## src/rtl/ram_port_arbiter.sv

```systemverilog
// ram_port_arbiter
// Round-robin owner of the single RAM port shared by NREQ requesters
// (instruction/data caches of both cores). One requester is granted at a
// time; its read/write is steered to RAM combinationally and it alone sees
// req_wait drop, for exactly the cycle the RAM reports ACCESS. Locked
// multi-beat bursts keep the grant for up to MAXLOCK beats. RAM ERROR or a
// stall of TIMEOUT granted cycles aborts the grant and sets a sticky err_flag.
//
// Handshake: a requester holds req_ren/req_wen (plus addr/store) stable until
// it sees its req_wait bit low at a rising edge; that edge completes the beat.
// Dropping the request before completion abandons the grant without error.
//
// Ports:
//   CLK, nRST          clock (rising edge), asynchronous active-low reset
//   req_ren/req_wen    per-requester read / write request
//   req_lock           per-requester "keep grant after this beat"
//   req_addr/req_store packed per-requester address / write data (32 bits each)
//   req_wait           per-requester stall, low only for the completing beat
//   req_load           read data returned to the owner
//   ramREN/ramWEN/ramaddr/ramstore/ramload/ramstate  RAM port
//   grant_valid        high exactly while in GRANT (it is the FSM state)
//   grant_id           current / last owner index
//   err_flag, err_clr  sticky error flag and its clear (set wins)
module ram_port_arbiter #(
  parameter int NREQ    = 4,
  parameter int MAXLOCK = 4,
  parameter int TIMEOUT = 64
) (
  input  logic                    CLK,
  input  logic                    nRST,
  input  logic [NREQ-1:0]         req_ren,
  input  logic [NREQ-1:0]         req_wen,
  input  logic [NREQ-1:0]         req_lock,
  input  logic [NREQ*32-1:0]      req_addr,
  input  logic [NREQ*32-1:0]      req_store,
  output logic [NREQ-1:0]         req_wait,
  output logic [31:0]             req_load,
  output logic                    ramREN,
  output logic                    ramWEN,
  output logic [31:0]             ramaddr,
  output logic [31:0]             ramstore,
  input  logic [31:0]             ramload,
  input  logic [1:0]              ramstate,
  output logic                    grant_valid,
  output logic [$clog2(NREQ)-1:0] grant_id,
  output logic                    err_flag,
  input  logic                    err_clr
);

  localparam int IDW = $clog2(NREQ);
  localparam int BW  = $clog2(MAXLOCK + 1);
  localparam int TW  = $clog2(TIMEOUT);

  localparam logic [1:0] RS_ACCESS = 2'd2;
  localparam logic [1:0] RS_ERROR  = 2'd3;

  typedef enum logic {S_IDLE = 1'b0, S_GRANT = 1'b1} state_e;

  state_e         state_q, state_d;
  logic [IDW-1:0] ptr_q, ptr_d;
  logic [IDW-1:0] gid_q, gid_d;
  logic [BW-1:0]  beat_q, beat_d;
  logic [TW-1:0]  tmo_q, tmo_d;
  logic           err_q, err_d;

  logic [NREQ-1:0] pending;
  logic            pick_found;
  logic [IDW-1:0]  pick_id;
  logic [IDW-1:0]  next_ptr;
  logic            own_pending;
  logic            err_set;

  assign pending     = req_ren | req_wen;
  assign own_pending = pending[gid_q];
  assign next_ptr    = (gid_q == IDW'(NREQ - 1)) ? '0 : gid_q + IDW'(1);

  // First pending index at or after the round-robin pointer, wrapping.
  always_comb begin
    pick_found = 1'b0;
    pick_id    = '0;
    for (int k = 0; k < NREQ; k++) begin
      if (!pick_found && pending[(int'(ptr_q) + k) % NREQ]) begin
        pick_found = 1'b1;
        pick_id    = IDW'((int'(ptr_q) + k) % NREQ);
      end
    end
  end

  // State register.
  always_ff @(posedge CLK or negedge nRST) begin
    if (!nRST) begin
      state_q <= S_IDLE;
      ptr_q   <= '0;
      gid_q   <= '0;
      beat_q  <= '0;
      tmo_q   <= '0;
      err_q   <= 1'b0;
    end else begin
      state_q <= state_d;
      ptr_q   <= ptr_d;
      gid_q   <= gid_d;
      beat_q  <= beat_d;
      tmo_q   <= tmo_d;
      err_q   <= err_d;
    end
  end

  // Next-state logic. In GRANT, a completing beat takes priority over both
  // the RAM error and the stall timeout.
  always_comb begin
    state_d = state_q;
    ptr_d   = ptr_q;
    gid_d   = gid_q;
    beat_d  = beat_q;
    tmo_d   = tmo_q;
    err_set = 1'b0;
    case (state_q)
      S_IDLE: begin
        if (pick_found) begin
          state_d = S_GRANT;
          gid_d   = pick_id;
          beat_d  = '0;
          tmo_d   = '0;
        end
      end
      S_GRANT: begin
        if (ramstate == RS_ACCESS) begin
          tmo_d = '0;
          if (req_lock[gid_q] && (int'(beat_q) + 1 < MAXLOCK)) begin
            beat_d = beat_q + BW'(1);
          end else begin
            state_d = S_IDLE;
            ptr_d   = next_ptr;
            beat_d  = '0;
          end
        end else if (ramstate == RS_ERROR || (own_pending && tmo_q == TW'(TIMEOUT - 1))) begin
          err_set = 1'b1;
          state_d = S_IDLE;
          ptr_d   = next_ptr;
          beat_d  = '0;
          tmo_d   = '0;
        end else if (!own_pending) begin
          state_d = S_IDLE;
          ptr_d   = next_ptr;
          beat_d  = '0;
          tmo_d   = '0;
        end else begin
          tmo_d = tmo_q + TW'(1);
        end
      end
      default: state_d = S_IDLE;
    endcase
    err_d = err_set ? 1'b1 : (err_clr ? 1'b0 : err_q);
  end

  // Outputs: RAM side and wait/load are combinational from state and inputs.
  always_comb begin
    grant_valid = 1'b0;
    ramREN      = 1'b0;
    ramWEN      = 1'b0;
    ramaddr     = '0;
    ramstore    = '0;
    req_load    = '0;
    req_wait    = '1;
    if (state_q == S_GRANT) begin
      grant_valid     = 1'b1;
      ramaddr         = req_addr[32*int'(gid_q) +: 32];
      ramstore        = req_store[32*int'(gid_q) +: 32];
      ramWEN          = req_wen[gid_q];
      ramREN          = req_ren[gid_q] & ~req_wen[gid_q];
      req_load        = ramload;
      req_wait[gid_q] = (ramstate != RS_ACCESS);
    end
  end

  assign grant_id = gid_q;
  assign err_flag = err_q;

endmodule

```

## config.mk

```make
export PLATFORM = asap7
export DESIGN_NAME = ram_port_arbiter
export DESIGN_NICKNAME = d
export VERILOG_FILES = /design/src/rtl/ram_port_arbiter.sv
export SDC_FILE = /design/constraint.sdc
export NUM_CORES = 1
export LEC_CHECK = 0
export ABC_AREA = 1
export ABC_CLOCK_PERIOD_IN_PS = 230
export BUFFER_PORTS_ARGS = -buffer_cell BUFx2_ASAP7_75t_R
export CAP_MARGIN = 20
export CORE_AREA = 1 1 13.2 13.4
export CORNER = BC
export DETAILED_ROUTE_END_ITERATION = 10
export DIE_AREA = 0 0 14.2 14.4
export PLACE_DENSITY = 0.76
export SLEW_MARGIN = 20
export SYNTH_ARGS = -nofsm -noshare
export SYNTH_HDL_FRONTEND = slang
export SYNTH_SLANG_ARGS = --single-unit
```

## constraint.sdc

```tcl
# times in ps, capacitances in fF
create_clock -name CLK -period 230 [get_ports CLK]
set_input_delay 46 -clock CLK [delete_from_list [all_inputs] [get_ports CLK]]
set_output_delay 46 -clock CLK [all_outputs]
set_load 0.5 [all_outputs]
```

==> results.sh <==
export IMPL_finalMaxSlewViolations=0
export IMPL_die_w_um=14.2
export IMPL_final_layout_size_suffix_gt1_share_pct=74.0
export IMPL_dp_cells=900
export IMPL_ant_nets=0
export IMPL_clock_skew_final_ps=1.96
export IMPL_hold_viol=0
export IMPL_drc=0
export IMPL_syn_avg_cell_area_sq_um=0.118
export IMPL_min_path_type="input pin to async pin"
export IMPL_powerDensity_mw_per_mm2=32800
export IMPL_clock_sinks=14
export IMPL_ys_seq_area_share_pct=10.9
export IMPL_die_area_sq_um=204
export IMPL_vias_per_cell=7.07
export IMPL_final_area_sq_um=85.5
export IMPL_path_class="register to output port"
export IMPL_start_util_pct=33.1
export IMPL_root_buffer="BUFx4"
export IMPL_die_h_um=14.4
export IMPL_tritoncts="built"
export IMPL_synthesis_area_sq_um=48.8
export IMPL_clk_path_buf_depth=2
export IMPL_utilization_pct=57.9
export IMPL_synthFlopType="DFFASRHQNx1"
export IMPL_overflow=0
export IMPL_cts_buffers=3
export IMPL_worst_slack_ps=-28.7
export IMPL_io_buffers=410
export IMPL_p_leak_nw=49.4
export IMPL_max_freq_mhz=3860
export IMPL_grt_pass1_vias=5969
export IMPL_dp_hpwl_um=1870
export IMPL_worst_slew_pin_transition_ps=72.0
export IMPL_yosys_register_bits=14
export IMPL_violations="setup timing"
export IMPL_yosysUniqueCellTypes=32
export IMPL_area_delta_synth_final_pct=75.0
export IMPL_diodes=0
export IMPL_layoutNonFillerInstCount=926
export IMPL_grt_usage_pct=12.9
export IMPL_startpoint_type="register"
export IMPL_fill_cells=822
export IMPL_cap_violations=0
export IMPL_min_period_over_period_pct=112
export IMPL_synthTopCellsByArea="AO22x1 (35%), OA21x2 (14%), DFFASRHQNx1 (11%)"
export IMPL_vdd_ir_drop_max_uv=8600
export IMPL_clkTransAtPathRegs_ps=14
export IMPL_num_vias=6546
export IMPL_required_ps=184
export IMPL_slew_headroom_pct=77.5
export IMPL_htreeDepth=1
export IMPL_ys_warnings_count=1
export IMPL_period_minus_slack_ps=259
export IMPL_async_flop_share_pct=100
export IMPL_clock_latency_ps=37
export IMPL_worst_setup_path_end_kind="output port"
export IMPL_grt_pass1_wl_um=3320
export IMPL_placed_cell_area_sq_um=80.4
export IMPL_synth_top_area_share_pct=34.7
export IMPL_wl_um=2370
export IMPL_synth_top_cell_by_area="AO22x1"
export IMPL_outcome="finished, violations left"
export IMPL_ios=411
export IMPL_rows=45
export IMPL_crit_arrival_ps=213
export IMPL_wl_per_cell_um=2.56
export IMPL_grt_max_degree=44
export IMPL_nets=1142
export IMPL_power_total_mw=2.80
export IMPL_holdBufCountCts=0
export IMPL_syn_inst=413
export IMPL_drt_iter0_markers=125
export IMPL_routabilityCongestion=0.647
export IMPL_pre_cts_ws_ps=4.96
export IMPL_path_max_fanout=18
export IMPL_coreArea_sq_um=148
export IMPL_setup_violations_final=70
export IMPL_first_pass_iters=4
export IMPL_rsz0062_at_grt="true"
path summary, 6_finish.rpt:
check	startpoint	endpoint	slack [ps]	depth (start not counted)
worst max register to register	grant_id[0]$_DFFE_PN0P_	ptr_q[1]$_DFFE_PN0P_	10	11
worst max-delay path	grant_id[0]$_DFFE_PN0P_	ramaddr[11]	-29	7
max in group asynchronous	nRST	tmo_q[3]$_DFFE_PN0P_	208	1
worst min register to register	tmo_q[4]$_DFFE_PN0P_	tmo_q[4]$_DFFE_PN0P_	39	1
worst min-delay path	nRST	tmo_q[5]$_DFFE_PN0P_	13	1
min in group CLK	err_clr	err_flag$_DFFE_PN0P_	14	2
layout by cell type (no fill, tap or decap), drive strengths merged:
cell and count:
BUF 453, AO22 129, OA21 66, AND2 36, NAND2 27, NOR2 19, INV 19, OAI21 18
DFFASRHQN 14, TIEHI 14, AOI21 10, AO21 6, NAND3 6, OAI22 5, AOI22 2, AOI211 2
AND3 2, XNOR2 2, XOR2 2, OR2 1, AOI221 1, NOR3 1, AND4 1
power breakdown:
| part | switching [mW] | total (mW) | internal [mW] |
|---|---|---|---|
| clock network | 0.0306 | 0.0811 | 0.0506 |
| registers | 0.0300 | 0.143 | 0.113 |
| logic | 1.14 | 2.58 | 1.44 |
| total | 1.20 | 2.80 | 1.60 |
sequential cells by signal, indices dropped and copies added, names as in the netlist:
name and cells:
grant_id 2, tmo_q 6, err_flag 1, state_q 1, ptr_q 2, beat_q 2
per-stage QoR:
step / hold slack, ps / TNS (ps)
global placement: 38.6 / 0
detailed placement: 38.9 / 0
global route: 12.7 / -2057
finish: 12.8 / -1635
CTS: 13.0 / -1587
floorplan: 29.1 / 0
cell usage after synthesis (2+ instances only):
master and instances:
AO22x1 129, OA21x2 66, BUFx2 39, AND2x2 36
NAND2x1 22, OAI21x1 18, NOR2x1 15, DFFASRHQNx1 14
INVx1 12, AOI21x1 10, AO21x1 6, NAND3x1 6
NAND2x2 5, OAI22x1 5, NOR2x2 4, INVx2 3
AND3x1 2, AOI211x1 2, AOI22x1 2, BUFx6f 2
INVx5 2, XNOR2x2 2, XOR2x2 2
cells by family (layout without fill, tap and decap cells):
logic type,count (synthesis),in the layout,synth area share (%)
AO/OA/AOI/OAI,239,239,59.5
XOR/XNOR,4,4,1.31
buffers and inverters,62,472,9.47
flip-flops,14,14,10.9
other,1,14,0.0896
AND/OR/NAND/NOR,93,93,18.8
per-layer routing:
layer	global-route usage [%]	part of all wire, %	wire length (um)	up-vias
M7	0	0	0	-
M6	0	0	0	0
M3	22.7	40	945	710
M4	6.43	18	429	287
M1	-	-	-	2397
M5	8.83	13	305	0
M2	26.2	29	692	3152
critical path, cell delays in order (launching register included):
cell and delay (ps):
DFFASRHQNx1 46, BUFx6f 20, INVx6 8, NOR2x2 18
BUFx6f 24, AO22x1 22, OA21x2 18, BUFx2 14
layout make-up:
class,count,area [sq um],share of cell area (%)
repair buffers,449,35.5,41.5
inverters,19,1.25,1.47
clock buffers,4,0.481,0.563
well taps,90,2.62,3.07
multi-input cells,336,39.7,46.5
flip-flops and latches,14,5.31,6.21
tie cells,14,0.612,0.717
timing repair:
item / in CTS / in global routing
pin swaps: 11 / 22
endpoints found under the setup margin: 70 / 71
gates resized for setup: 44 / 60
setup buffers: 5 / 5
gates cloned: 9 / 3
Note: power is estimated with default switching activity, not from simulation.
